`src/rtl/neuron_accumulator.sv`:
```
// Neuron MAC back end: sums INPUT_COUNT products onto a bias, saturates, optionally rectifies.
// Optional ReLU activation is enabled by defining NEURON_ACCUMULATOR_RELU_EN.
module neuron_accumulator #(
    parameter int unsigned FIXED_POINT_LENGTH   = 16,
    parameter int unsigned FIXED_POINT_POSITION = 10,
    parameter int unsigned INPUT_COUNT          = 8
) (
    input  logic                          clk_in,
    input  logic                          rst_n_in,
    input  logic                          start_in,
    input  logic [FIXED_POINT_LENGTH-1:0] bias_in,
    input  logic [FIXED_POINT_LENGTH-1:0] product_in,
    input  logic                          product_valid_in,
    output logic [FIXED_POINT_LENGTH-1:0] result_out,
    output logic                          result_valid_out,
    output logic                          busy_out
);

    localparam int unsigned CntW = $clog2(INPUT_COUNT + 1);
    localparam int unsigned AccW = FIXED_POINT_LENGTH + CntW + 1;
    localparam int unsigned ExtW = AccW - FIXED_POINT_LENGTH;

    localparam logic signed [AccW-1:0] SatMax =
        {{(ExtW + 1){1'b0}}, {(FIXED_POINT_LENGTH - 1){1'b1}}};
    localparam logic signed [AccW-1:0] SatMin =
        {{(ExtW + 1){1'b1}}, {(FIXED_POINT_LENGTH - 1){1'b0}}};

    // Bias and products share one Q format, so the fraction width only constrains legality.
    if (INPUT_COUNT == 0 || FIXED_POINT_POSITION >= FIXED_POINT_LENGTH) begin : gen_bad_params
        $error("neuron_accumulator: illegal parameter combination");
    end

    typedef enum logic [1:0] {
        StIdle,
        StAccumulate,
        StFinalize
    } state_e;

    state_e                          state_q, state_d;
    logic signed [AccW-1:0]          acc_q, acc_d;
    logic [CntW-1:0]                 cnt_q, cnt_d;
    logic [FIXED_POINT_LENGTH-1:0]   result_q, result_d;
    logic                            result_valid_q, result_valid_d;

    logic signed [AccW-1:0]          bias_ext;
    logic signed [AccW-1:0]          prod_ext;
    logic [CntW-1:0]                 cnt_inc;
    logic [FIXED_POINT_LENGTH-1:0]   sat_val;
    logic [FIXED_POINT_LENGTH-1:0]   act_val;

    assign bias_ext = {{ExtW{bias_in[FIXED_POINT_LENGTH-1]}}, bias_in};
    assign prod_ext = {{ExtW{product_in[FIXED_POINT_LENGTH-1]}}, product_in};
    assign cnt_inc  = cnt_q + CntW'(1);

    always_comb begin
        sat_val = acc_q[FIXED_POINT_LENGTH-1:0];
        if (acc_q > SatMax) begin
            sat_val = {1'b0, {(FIXED_POINT_LENGTH - 1){1'b1}}};
        end else if (acc_q < SatMin) begin
            sat_val = {1'b1, {(FIXED_POINT_LENGTH - 1){1'b0}}};
        end
    end

`ifdef NEURON_ACCUMULATOR_RELU_EN
    assign act_val = sat_val[FIXED_POINT_LENGTH-1] ? '0 : sat_val;
`else
    assign act_val = sat_val;
`endif

    always_comb begin
        state_d        = state_q;
        acc_d          = acc_q;
        cnt_d          = cnt_q;
        result_d       = result_q;
        result_valid_d = 1'b0;

        unique case (state_q)
            StIdle: begin
                if (start_in) begin
                    acc_d   = bias_ext;
                    cnt_d   = '0;
                    state_d = StAccumulate;
                end
            end
            StAccumulate: begin
                if (product_valid_in) begin
                    acc_d = acc_q + prod_ext;
                    cnt_d = cnt_inc;
                    if (cnt_inc == CntW'(INPUT_COUNT)) begin
                        state_d = StFinalize;
                    end
                end
            end
            StFinalize: begin
                result_d       = act_val;
                result_valid_d = 1'b1;
                state_d        = StIdle;
            end
            default: state_d = StIdle;
        endcase
    end

    always_ff @(posedge clk_in) begin
        if (!rst_n_in) begin
            state_q        <= StIdle;
            acc_q          <= '0;
            cnt_q          <= '0;
            result_q       <= '0;
            result_valid_q <= 1'b0;
        end else begin
            state_q        <= state_d;
            acc_q          <= acc_d;
            cnt_q          <= cnt_d;
            result_q       <= result_d;
            result_valid_q <= result_valid_d;
        end
    end

    assign result_out       = result_q;
    assign result_valid_out = result_valid_q;
    assign busy_out         = (state_q != StIdle);

endmodule
```
`config.mk`:
```
export PLATFORM = asap7
export DESIGN_NAME = neuron_accumulator
export DESIGN_NICKNAME = d
export VERILOG_FILES = /design/src/rtl/neuron_accumulator.sv
export SDC_FILE = /design/constraint.sdc
export NUM_CORES = 1
export LEC_CHECK = 0
export BUFFER_PORTS_ARGS = -buffer_cell BUFx4_ASAP7_75t_R
export CAP_MARGIN = 0
export CORE_UTILIZATION = 40
export CORNER = TC
export DETAILED_ROUTE_END_ITERATION = 7
export SETUP_SLACK_MARGIN = 2.0
export SYNTH_ARGS = -nofsm -noshare
export SYNTH_HDL_FRONTEND = slang
export SYNTH_SLANG_ARGS = --single-unit
```
`constraint.sdc`:
```
# times in ps, capacitances in fF
create_clock -name clk_in -period 350 [get_ports clk_in]
set_clock_uncertainty 20 [all_clocks]
set_input_delay 87.5 -clock clk_in [delete_from_list [all_inputs] [get_ports clk_in]]
set_output_delay 87.5 -clock clk_in [all_outputs]
set_load 2 [all_outputs]
```
==> results.sh, run 1 <==
export IMPL_wl_per_cell_microns=1.89
export IMPL_status="finished with violations"
export IMPL_finalWorstSetupSlack_ps=-20.8
export IMPL_busiest_layer="M2"
export IMPL_synthesis_area_sq_um=49.4
export IMPL_cts_sinks=44
export IMPL_synth_nets=446
export IMPL_rows=40
export IMPL_gr_usage_m3_pct=14.7
export IMPL_synth_seq_cells=44
export IMPL_antenna_cells=0
export IMPL_max_stage_delay_ps=62
export IMPL_ys_seq_area_share_pct=26.0
export IMPL_worstPathMaxFanout=4
export IMPL_seq_area_sq_um=12.8
export IMPL_die_w_microns=13.1
export IMPL_final_core_util_pct=51.9
export IMPL_reg2reg_to="acc_q[18]$_SDFFE_PN0P_"
export IMPL_ctsRootBufferMaster="BUFx4"
export IMPL_layout_nets=542
export IMPL_wl_microns=1110
export IMPL_rsz0062_at_grt="true"
export IMPL_min_period_over_period_pct=106
export IMPL_synth_ff_type="DFFHQNx1"
export IMPL_cts_htree_levels=2
export IMPL_maxSlewHeadroom_pct=68.8
export IMPL_violations="setup timing"
export IMPL_finalSetupViolations=13
export IMPL_synth_cell_types=35
export IMPL_cap_violations=0
export IMPL_grt_pass1_vias=3760
export IMPL_grt_ovfl_total=0
export IMPL_ctsHoldBuffers=0
export IMPL_worst_slew_pin_slew_ps=100
export IMPL_cpMaxStageDelayCell="DFFHQNx1"
export IMPL_p_per_area_nw_per_um2=7900
export IMPL_grt_use_total_pct=7.77
export IMPL_dr_pass1_iters=4
export IMPL_vias=3941
export IMPL_r2r_cells=11
export IMPL_clock_latency_ps=60
export IMPL_p_leak_nw=60.2
export IMPL_end_kind="flip-flop"
export IMPL_path_clk_slew_ps=29
export IMPL_final_cells=586
export IMPL_hp_class="reg2reg"
export IMPL_r2r_slack_ps=-21
export IMPL_multiInputGateArea_sq_um=33.5
export IMPL_startpoint_type="flip-flop"
export IMPL_path_delay_family="compound AO/OA/AOI/OAI gates"
export IMPL_grt_use_m4_pct=2.64
export IMPL_arrival_ps=408
export IMPL_drive_gt1_share_pct=51.2
export IMPL_final_cell_area_sq_um=62.0
export IMPL_wirelength_m2_microns=464
export IMPL_port_buffers=53
export IMPL_crit_chain="INVx2 -> AND2x4 -> FAx1 -> INVx1 -> MAJx2 -> AO221x1 -> AND3x1 -> AO221x2 -> AND4x1 -> OR3x1 -> AO32x1"
export IMPL_min_from="cnt_q[3]$_SDFFE_PN0P_"
export IMPL_cts_buffers_inserted=5
export IMPL_drt_iter0_drc=109
export IMPL_synthCells=409
export IMPL_synth_async_reset_ratio_pct=0
export IMPL_die_area_sq_um=172
export IMPL_fp_coreArea_sq_um=120
export IMPL_min_path_cells=1
export IMPL_r2r_start="acc_q[0]$_SDFFE_PN0P_"
export IMPL_fin_crit_ps=371
export IMPL_path_class="reg2reg"
export IMPL_syn2layout_area_growth_pct=25.4
export IMPL_die_h_microns=13.1
export IMPL_critPathBufInv=2
export IMPL_ant_nets=0
export IMPL_slew_violations=0
export IMPL_power_mw=0.490
export IMPL_critPathRequiredTime_ps=388
export IMPL_fillerInstances=657
export IMPL_dp_cells=576
export IMPL_cts_tree="done"
export IMPL_wl_m3_microns=509
export IMPL_initial_core_util_pct=41.4
export IMPL_place_ws_ps=-64.6
export IMPL_routed_wl_m4_microns=96
export IMPL_dpl_cell_area_sq_um=60.6
export IMPL_avgSynthCellArea_sq_um=0.121
export IMPL_cts_buffer_depth=2
export IMPL_hold_viol=0
export IMPL_m2_usage_pct=18.4
export IMPL_min_to="state_q[1]$_SDFFE_PN0P_"
export IMPL_gp_congestion=0.530
export IMPL_grt_pass1_wl_microns=1780
export IMPL_holdWs_ps=43.5
export IMPL_fmax_mhz=2700
export IMPL_grt_max_degree=50
export IMPL_drc_errors=0
export IMPL_detailed_place_hpwl_microns=876
export IMPL_fin_tns_setup_ps=-139
export IMPL_vias_per_cell=6.73
export IMPL_peakVddDrop_uv=3770
export IMPL_synth_warnings=1
export IMPL_boundaryPins=54
==> synthesized netlist by cell type, types with 3 or more instances <==
| library cell | count | area, sq um |
|---|---|---|
| AND3x1 | 22 | 1.92 |
| OA22x2 | 4 | 0.583 |
| OA211x2 | 21 | 2.45 |
| MAJx2 | 5 | 0.656 |
| AO22x2 | 4 | 0.583 |
| AO21x1 | 34 | 2.97 |
| BUFx2 | 17 | 1.24 |
| AND2x2 | 35 | 3.06 |
| DFFHQNx1 | 44 | 12.8 |
| XNOR2x2 | 23 | 3.69 |
| NAND2x1 | 17 | 1.49 |
| AO221x1 | 8 | 1.17 |
| OAI21x1 | 26 | 3.03 |
| OR3x1 | 11 | 0.962 |
| OR2x2 | 15 | 1.31 |
| OA21x2 | 19 | 1.94 |
| AO32x1 | 8 | 0.933 |
| AOI21x1 | 3 | 0.350 |
| AO22x1 | 7 | 0.919 |
| XOR2x2 | 9 | 1.44 |
| AND4x1 | 6 | 0.612 |
| NOR2x1 | 11 | 0.962 |
| INVx1 | 43 | 1.88 |
==> cell usage in the layout (no fill, tap or decap), types with 21 or more instances in the layout <==
cell type / n
BUFx4: 58
AO21x1: 33
BUFx3: 51
OA211x2: 21
DFFHQNx1: 44
INVx1: 42
AND2x2: 33
AND3x1: 22
XNOR2x2: 23
OAI21x1: 26
==> state kept, by name, indices dropped and copies added (netlist names) <==
name,flops
acc_q,21
result_out,16
cnt_q,4
state_q,2
result_valid_out,1
==> routing by layer <==
metal | vias up | share of wire [%]
M6 | 0 | 0
M1 | 1628 | -
M2 | 2098 | 42
M4 | 31 | 8.7
M5 | 0 | 3.1
M3 | 184 | 46
M7 | - | 0
==> area by class of cell <==
type / count / share of cell area [%]
multi-input cells: 303 / 54.0
flip-flops and latches: 44 / 20.7
repair buffers: 106 / 16.4
well taps: 80 / 3.76
inverters: 45 / 3.29
clock buffers: 6 / 1.53
clock inverters: 2 / 0.306
==> cell families (layout without fill, tap and decap cells) <==
| kind of cell | after synthesis | in the layout | synth area share [%] |
|---|---|---|---|
| compound gates | 139 | 139 | 32.1 |
| simple gates | 124 | 124 | 22.5 |
| buf+inv | 62 | 159 | 6.61 |
| flops | 44 | 44 | 26.0 |
| xor+xnor | 34 | 34 | 11.1 |
| fa+ha+maj | 6 | 6 | 1.74 |
==> worst max path at each step <==
| stage | start | end | slack, ps | depth (start not counted) |
|---|---|---|---|---|
| 6_report | acc_q[0]$_SDFFE_PN0P_ | acc_q[18]$_SDFFE_PN0P_ | -21 | 11 |
| 4_1_cts | acc_q[0]$_SDFFE_PN0P_ | acc_q[18]$_SDFFE_PN0P_ | -24 | 11 |
| 3_3_place_gp | product_in[0] | acc_q[18]$_SDFFE_PN0P_ | -62 | 11 |
| 3_5_place_dp | product_in[0] | acc_q[18]$_SDFFE_PN0P_ | -65 | 11 |
| 2_1_floorplan | product_in[0] | acc_q[18]$_SDFFE_PN0P_ | -27 | 10 |
| 5_1_grt | acc_q[0]$_SDFFE_PN0P_ | acc_q[18]$_SDFFE_PN0P_ | -35 | 11 |
==> power breakdown <==
part           leakage [nW]  internal (mW)  switching (mW)
sequential             9.78          0.160         0.00968
combinational          48.9          0.116          0.0894
clock                  1.54         0.0576          0.0576
==> worst register-to-register path, stage by stage (launching register included) <==
cell,delay [ps]
DFFHQNx1,62
INVx2,13
AND2x4,22
FAx1,25
INVx1,16
MAJx2,32
AO221x1,33
AND3x1,21
AO221x2,42
AND4x1,25
OR3x1,28
AO32x1,31
==> what timing repair did <==
action	CTS	global route
endpoints found under the setup margin	13	15
pin swaps	11	6
gates cloned	0	0
setup buffers	2	0
resized for setup	2	1
Power figures use the tool's default switching activity.
==> run 2, diff against run 1 <==
--- a/config.mk
+++ b/config.mk
@@ -7,9 +7,12 @@
 export LEC_CHECK = 0
 export BUFFER_PORTS_ARGS = -buffer_cell BUFx4_ASAP7_75t_R
 export CAP_MARGIN = 0
+export CELL_PAD_IN_SITES_DETAIL_PLACEMENT = 0
+export CELL_PAD_IN_SITES_GLOBAL_PLACEMENT = 1
 export CORE_UTILIZATION = 40
 export CORNER = TC
 export DETAILED_ROUTE_END_ITERATION = 7
+export PLACE_DENSITY_LB_ADDON = 0.1
 export SETUP_SLACK_MARGIN = 2.0
 export SYNTH_ARGS = -nofsm -noshare
 export SYNTH_HDL_FRONTEND = slang
==> run 2 against run 1 <==
Against the previous run:
- the flow still finishes with violations (setup timing)
- combinational power about the same
- register-to-register slack is essentially flat
- critical path type unchanged
- largest cell class unchanged
- cell count did not move
- die area unchanged
- via count up 0.56%
- global-route usage rose by 0.10 points
- utilization decreased by 0.28 points
- power fell by 5.3%
- wire length up 2.1%
- worst hold slack worse by 1.5 ps
- worst setup slack worse by 0.78 ps
- critical path depth is the same
- largest power group unchanged
==> results.sh, run 2 (synthesis results as in run 1) <==
export IMPL_status="finished with violations"
export IMPL_violations="setup timing"
export IMPL_hold_viol=0
export IMPL_grt_ovfl_total=0
export IMPL_final_common_cell="BUFx4"
export IMPL_fin_crit_ps=372
export IMPL_ctsRootBufferMaster="BUFx4"
export IMPL_grt_pass1_vias=3709
export IMPL_m2_usage_pct=20.7
export IMPL_r2r_cells=11
export IMPL_switching_power_mw=0.154
export IMPL_dr_pass1_iters=2
export IMPL_slew_violations=0
export IMPL_clkPwrFrac_pct=19.2
export IMPL_antenna_cells=0
export IMPL_busiest_layer="M2"
export IMPL_vias=3963
export IMPL_worstPathMaxFanout=4
export IMPL_boundaryPins=54
export IMPL_cap_violations=0
export IMPL_syn2layout_area_growth_pct=24.7
export IMPL_min_to="state_q[1]$_SDFFE_PN0P_"
export IMPL_holdWs_ps=41.9
export IMPL_cpMaxStageDelayCell="DFFHQNx1"
export IMPL_grt_pass1_wl_microns=1810
export IMPL_regMostFlops="acc_q"
export IMPL_ant_nets=0
export IMPL_finalWorstSetupSlack_ps=-21.5
export IMPL_share_seq_of_total_power_pct=37.0
export IMPL_initial_core_util_pct=41.4
export IMPL_rows=40
export IMPL_peakVddDrop_uv=3240
export IMPL_die_area_sq_um=172
export IMPL_path_clk_slew_ps=28
export IMPL_clock_latency_ps=58
export IMPL_path_delay_family="compound AO/OA/AOI/OAI gates"
export IMPL_path_class="reg2reg"
export IMPL_power_mw=0.464
export IMPL_min_period_over_period_pct=106
export IMPL_hp_class="reg2reg"
export IMPL_p_leak_nw=59.5
export IMPL_largest_register_ffs=21
export IMPL_drc_errors=0
export IMPL_drive_gt1_share_pct=51.2
export IMPL_cts_htree_levels=2
export IMPL_finalSetupViolations=13
export IMPL_die_w_microns=13.1
export IMPL_fp_coreArea_sq_um=120
export IMPL_min_from="cnt_q[3]$_SDFFE_PN0P_"
export IMPL_detailed_place_hpwl_microns=890
export IMPL_drt_iter0_drc=75
export IMPL_max_stage_delay_ps=62
export IMPL_grt_use_total_pct=7.87
export IMPL_cts_buffer_depth=2
export IMPL_reg2reg_to="acc_q[18]$_SDFFE_PN0P_"
export IMPL_cts_buffers_inserted=5
export IMPL_wl_microns=1130
export IMPL_critPathBufInv=2
export IMPL_cts_sinks=44
export IMPL_grt_use_m4_pct=1.15
export IMPL_min_path_cells=1
export IMPL_internal_power_mw=0.309
export IMPL_fin_tns_setup_ps=-151
export IMPL_vias_per_cell=6.76
export IMPL_cts_tree="done"
export IMPL_worst_slew_pin_slew_ps=101
export IMPL_startpoint_type="flip-flop"
export IMPL_gp_congestion=0.526
export IMPL_rsz0062_at_grt="true"
export IMPL_r2r_slack_ps=-22
export IMPL_p_per_area_nw_per_um2=7520
export IMPL_layout_nets=542
export IMPL_fmax_mhz=2690
export IMPL_final_cell_mix="BUFx4 (58), BUFx3 (51), DFFHQNx1 (44)"
export IMPL_power_frac_comb_pct=43.8
export IMPL_arrival_ps=408
export IMPL_grt_max_degree=50
export IMPL_ctsHoldBuffers=0
export IMPL_switching_share_pct=33.3
export IMPL_final_core_util_pct=51.6
export IMPL_critPathRequiredTime_ps=386
export IMPL_wl_per_cell_microns=1.92
export IMPL_r2r_start="acc_q[0]$_SDFFE_PN0P_"
export IMPL_gr_usage_m3_pct=14.5
export IMPL_end_kind="flip-flop"
export IMPL_port_buffers=53
export IMPL_die_h_microns=13.1
export IMPL_maxSlewHeadroom_pct=68.5
export IMPL_crit_chain="INVx2 -> AND2x4 -> FAx1 -> INVx1 -> MAJx2 -> AO221x1 -> AND3x1 -> AO221x2 -> AND4x1 -> OR3x1 -> AO32x1"
[run 2: stage by stage]
| stage | worst slack [ps] | std cells | area [sq um] |
|---|---|---|---|
| after global placement | -65.5 | 574 | 60.4 |
| final | -21.5 | 586 | 61.7 |
| after global routing | -34.5 | 586 | 61.7 |
| after detailed placement | -68.1 | 574 | 60.4 |
| after floorplan | -26.9 | 409 | 49.6 |
| after CTS | -28.6 | 584 | 61.4 |
[run 2: power by group through the flow]
stage               clock network, mW  registers, mW  logic, mW
floorplan                           0          0.174      0.150
global placement                    0          0.178      0.199
detailed placement                  0          0.178      0.200
CTS                            0.0898          0.171      0.202
global route                   0.0945          0.172      0.213
finish                         0.0892          0.171      0.203
[run 2: worst max path at each step]
stage / end / from / slack, ps / cells after the start
2_1_floorplan: acc_q[18]$_SDFFE_PN0P_ / product_in[0] / -27 / 10
3_3_place_gp: acc_q[18]$_SDFFE_PN0P_ / product_in[0] / -66 / 11
3_5_place_dp: acc_q[18]$_SDFFE_PN0P_ / product_in[0] / -68 / 11
4_1_cts: acc_q[18]$_SDFFE_PN0P_ / acc_q[0]$_SDFFE_PN0P_ / -29 / 11
5_1_grt: acc_q[18]$_SDFFE_PN0P_ / acc_q[0]$_SDFFE_PN0P_ / -34 / 11
6_report: acc_q[18]$_SDFFE_PN0P_ / acc_q[0]$_SDFFE_PN0P_ / -22 / 11
[run 2: area by class of cell]
cell class,instances,area (sq um)
fillers,694,57.9
multi-input cells,303,33.5
flip-flops and latches,44,12.8
repair buffers,106,10.2
well taps,80,2.33
inverters,45,2.04
clock buffers,6,0.627
clock inverters,2,0.175
[run 2: repair_timing]
action	in CTS	in global routing
resized for setup	1	3
endpoints found under the setup margin	14	15
pin swaps	9	8
setup buffers	2	2
[run 2: per-layer routing]
metal	routed length, microns	share of wire, %
M7	0	0
M6	0	0
M5	29	2.6
M4	56	5.0
M3	505	45
M2	537	48
==> run 3, diff against run 2 <==
--- a/config.mk
+++ b/config.mk
@@ -13,7 +13,7 @@
 export CORNER = TC
 export DETAILED_ROUTE_END_ITERATION = 7
 export PLACE_DENSITY_LB_ADDON = 0.1
-export SETUP_SLACK_MARGIN = 2.0
+export SETUP_SLACK_MARGIN = 30.0
 export SYNTH_ARGS = -nofsm -noshare
 export SYNTH_HDL_FRONTEND = slang
 export SYNTH_SLANG_ARGS = --single-unit
==> run 3 against run 2 <==
Against the previous run:
- the run still ends with setup timing unresolved
- count of clock-buffer cells in the layout up 2
- critical path depth unchanged
- die area unchanged
- flip-flop and latch count unchanged
- sequential share of layout area down 0.22 points
- worst hold slack better by 2.5 ps
- cell count up 0.85%
- clock power up 20%
- critical path type unchanged
- largest cell class unchanged
==> results.sh, run 3 (synthesis results as in run 1) <==
export IMPL_status="finished with violations"
export IMPL_violations="setup timing"
export IMPL_wl_m3_microns=519
export IMPL_largest_register_ffs=21
export IMPL_end_kind="flip-flop"
export IMPL_drt_iter0_drc=80
export IMPL_startpoint_type="flip-flop"
export IMPL_seq_area_sq_um=12.8
export IMPL_regMostFlops="acc_q"
export IMPL_switching_power_mw=0.152
export IMPL_switching_share_pct=31.3
export IMPL_finalWorstSetupSlack_ps=-20.8
export IMPL_die_w_microns=13.1
export IMPL_path_class="reg2reg"
export IMPL_worstPathMaxFanout=4
export IMPL_p_per_area_nw_per_um2=7780
export IMPL_critPathRequiredTime_ps=388
export IMPL_dpl_cell_area_sq_um=60.9
export IMPL_clkPwrFrac_pct=22.1
export IMPL_final_cell_area_sq_um=62.3
export IMPL_drive_gt1_share_pct=51.5
export IMPL_dp_cells=579
export IMPL_final_core_util_pct=52.1
export IMPL_ctsHoldBuffers=0
export IMPL_arrival_ps=409
export IMPL_path_clk_slew_ps=25
export IMPL_cap_violations=0
export IMPL_antenna_cells=0
export IMPL_slew_violations=0
export IMPL_wl_microns=1170
export IMPL_wirelength_m2_microns=525
export IMPL_syn2layout_area_growth_pct=26.0
export IMPL_power_mw=0.485
export IMPL_final_cells=591
export IMPL_boundaryPins=54
export IMPL_fillerInstances=665
export IMPL_vias_per_cell=6.87
export IMPL_finalSetupViolations=7
export IMPL_final_cell_mix="BUFx4 (58), BUFx3 (56), DFFHQNx1 (44)"
export IMPL_place_ws_ps=-58.4
export IMPL_hp_class="reg2reg"
export IMPL_cts_htree_levels=2
export IMPL_grt_pass1_vias=3778
export IMPL_fmax_mhz=2700
export IMPL_min_period_over_period_pct=106
export IMPL_grt_max_degree=29
export IMPL_ctsRootBufferMaster="BUFx4"
export IMPL_cts_tree="done"
export IMPL_final_common_cell="BUFx4"
export IMPL_cts_sinks=44
export IMPL_rsz0062_at_grt="true"
export IMPL_detailed_place_hpwl_microns=911
export IMPL_dr_pass1_iters=4
export IMPL_gp_congestion=0.545
export IMPL_routed_wl_m4_microns=89
export IMPL_drc_errors=0
export IMPL_grt_use_total_pct=8.29
export IMPL_clock_latency_ps=60
export IMPL_share_seq_of_total_power_pct=35.1
export IMPL_worst_slew_pin_slew_ps=113
export IMPL_port_buffers=53
export IMPL_layout_nets=547
export IMPL_maxSlewHeadroom_pct=64.6
export IMPL_die_h_microns=13.1
export IMPL_peakVddDrop_uv=3630
export IMPL_initial_core_util_pct=41.4
export IMPL_die_area_sq_um=172
export IMPL_wl_per_cell_microns=1.97
export IMPL_internal_power_mw=0.333
export IMPL_p_leak_nw=60.5
export IMPL_cts_buffers_inserted=5
export IMPL_grt_pass1_wl_microns=1860
export IMPL_vias=4060
export IMPL_hold_viol=0
export IMPL_rows=40
export IMPL_power_frac_comb_pct=42.8
export IMPL_fin_crit_ps=371
export IMPL_ant_nets=0
export IMPL_fp_coreArea_sq_um=120
export IMPL_multiInputGateArea_sq_um=33.5
export IMPL_cts_buffer_depth=2
export IMPL_grt_ovfl_total=0
[run 3: per-stage QoR]
stage	hold WS [ps]	setup TNS, ps
final	44.4	-83.3
after global routing	46.3	-175
after CTS	44.3	-92.4
after detailed placement	44.8	-735
after global placement	43.0	-692
after floorplan	41.4	-140
[run 3: path summary, 6_finish.rpt]
path | slack [ps] | from | to | cells after the start
setup / recovery | -21 | acc_q[0]$_SDFFE_PN0P_ | acc_q[18]$_SDFFE_PN0P_ | 11
hold reg to reg | 44 | cnt_q[3]$_SDFFE_PN0P_ | state_q[1]$_SDFFE_PN0P_ | 1
setup reg to reg | -21 | acc_q[0]$_SDFFE_PN0P_ | acc_q[18]$_SDFFE_PN0P_ | 11
hold / removal | 44 | cnt_q[3]$_SDFFE_PN0P_ | state_q[1]$_SDFFE_PN0P_ | 1
[run 3: timing repair]
item,4_1_cts,5_1_grt
resized for setup,1,0
endpoints found under the setup margin,16,22
cloned,0,0
setup buffers,2,2
pin swaps,12,13
[run 3: cell type report]
type,count,share of cell area [%]
well taps,80,3.74
repair buffers,111,17.0
multi-input cells,303,53.7
clock buffers,8,1.66
flip-flops and latches,44,20.6
inverters,45,3.28
[run 3: power groups by stage]
stage	logic [mW]	clock network, mW	registers, mW
after floorplan	0.150	0	0.174
after global placement	0.204	0	0.177
after detailed placement	0.204	0	0.177
after CTS	0.206	0.108	0.170
after global routing	0.216	0.113	0.171
final	0.208	0.107	0.170
[run 3: worst max-delay path: stages (launching register included)]
cell      delay, ps
DFFHQNx1         61
INVx2            14
AND2x4           22
FAx1             25
INVx1            16
MAJx2            30
AO221x1          33
AND3x1           21
AO221x1          41
AND4x1           26
OR3x1            29
AO32x1           31
[run 3: layer usage]
layer	global-route usage (%)	part of all wire (%)
M2	21.0	45
M3	14.8	45
M4	2.76	7.6
M5	2.10	2.7
M6	0	0
M7	0	0
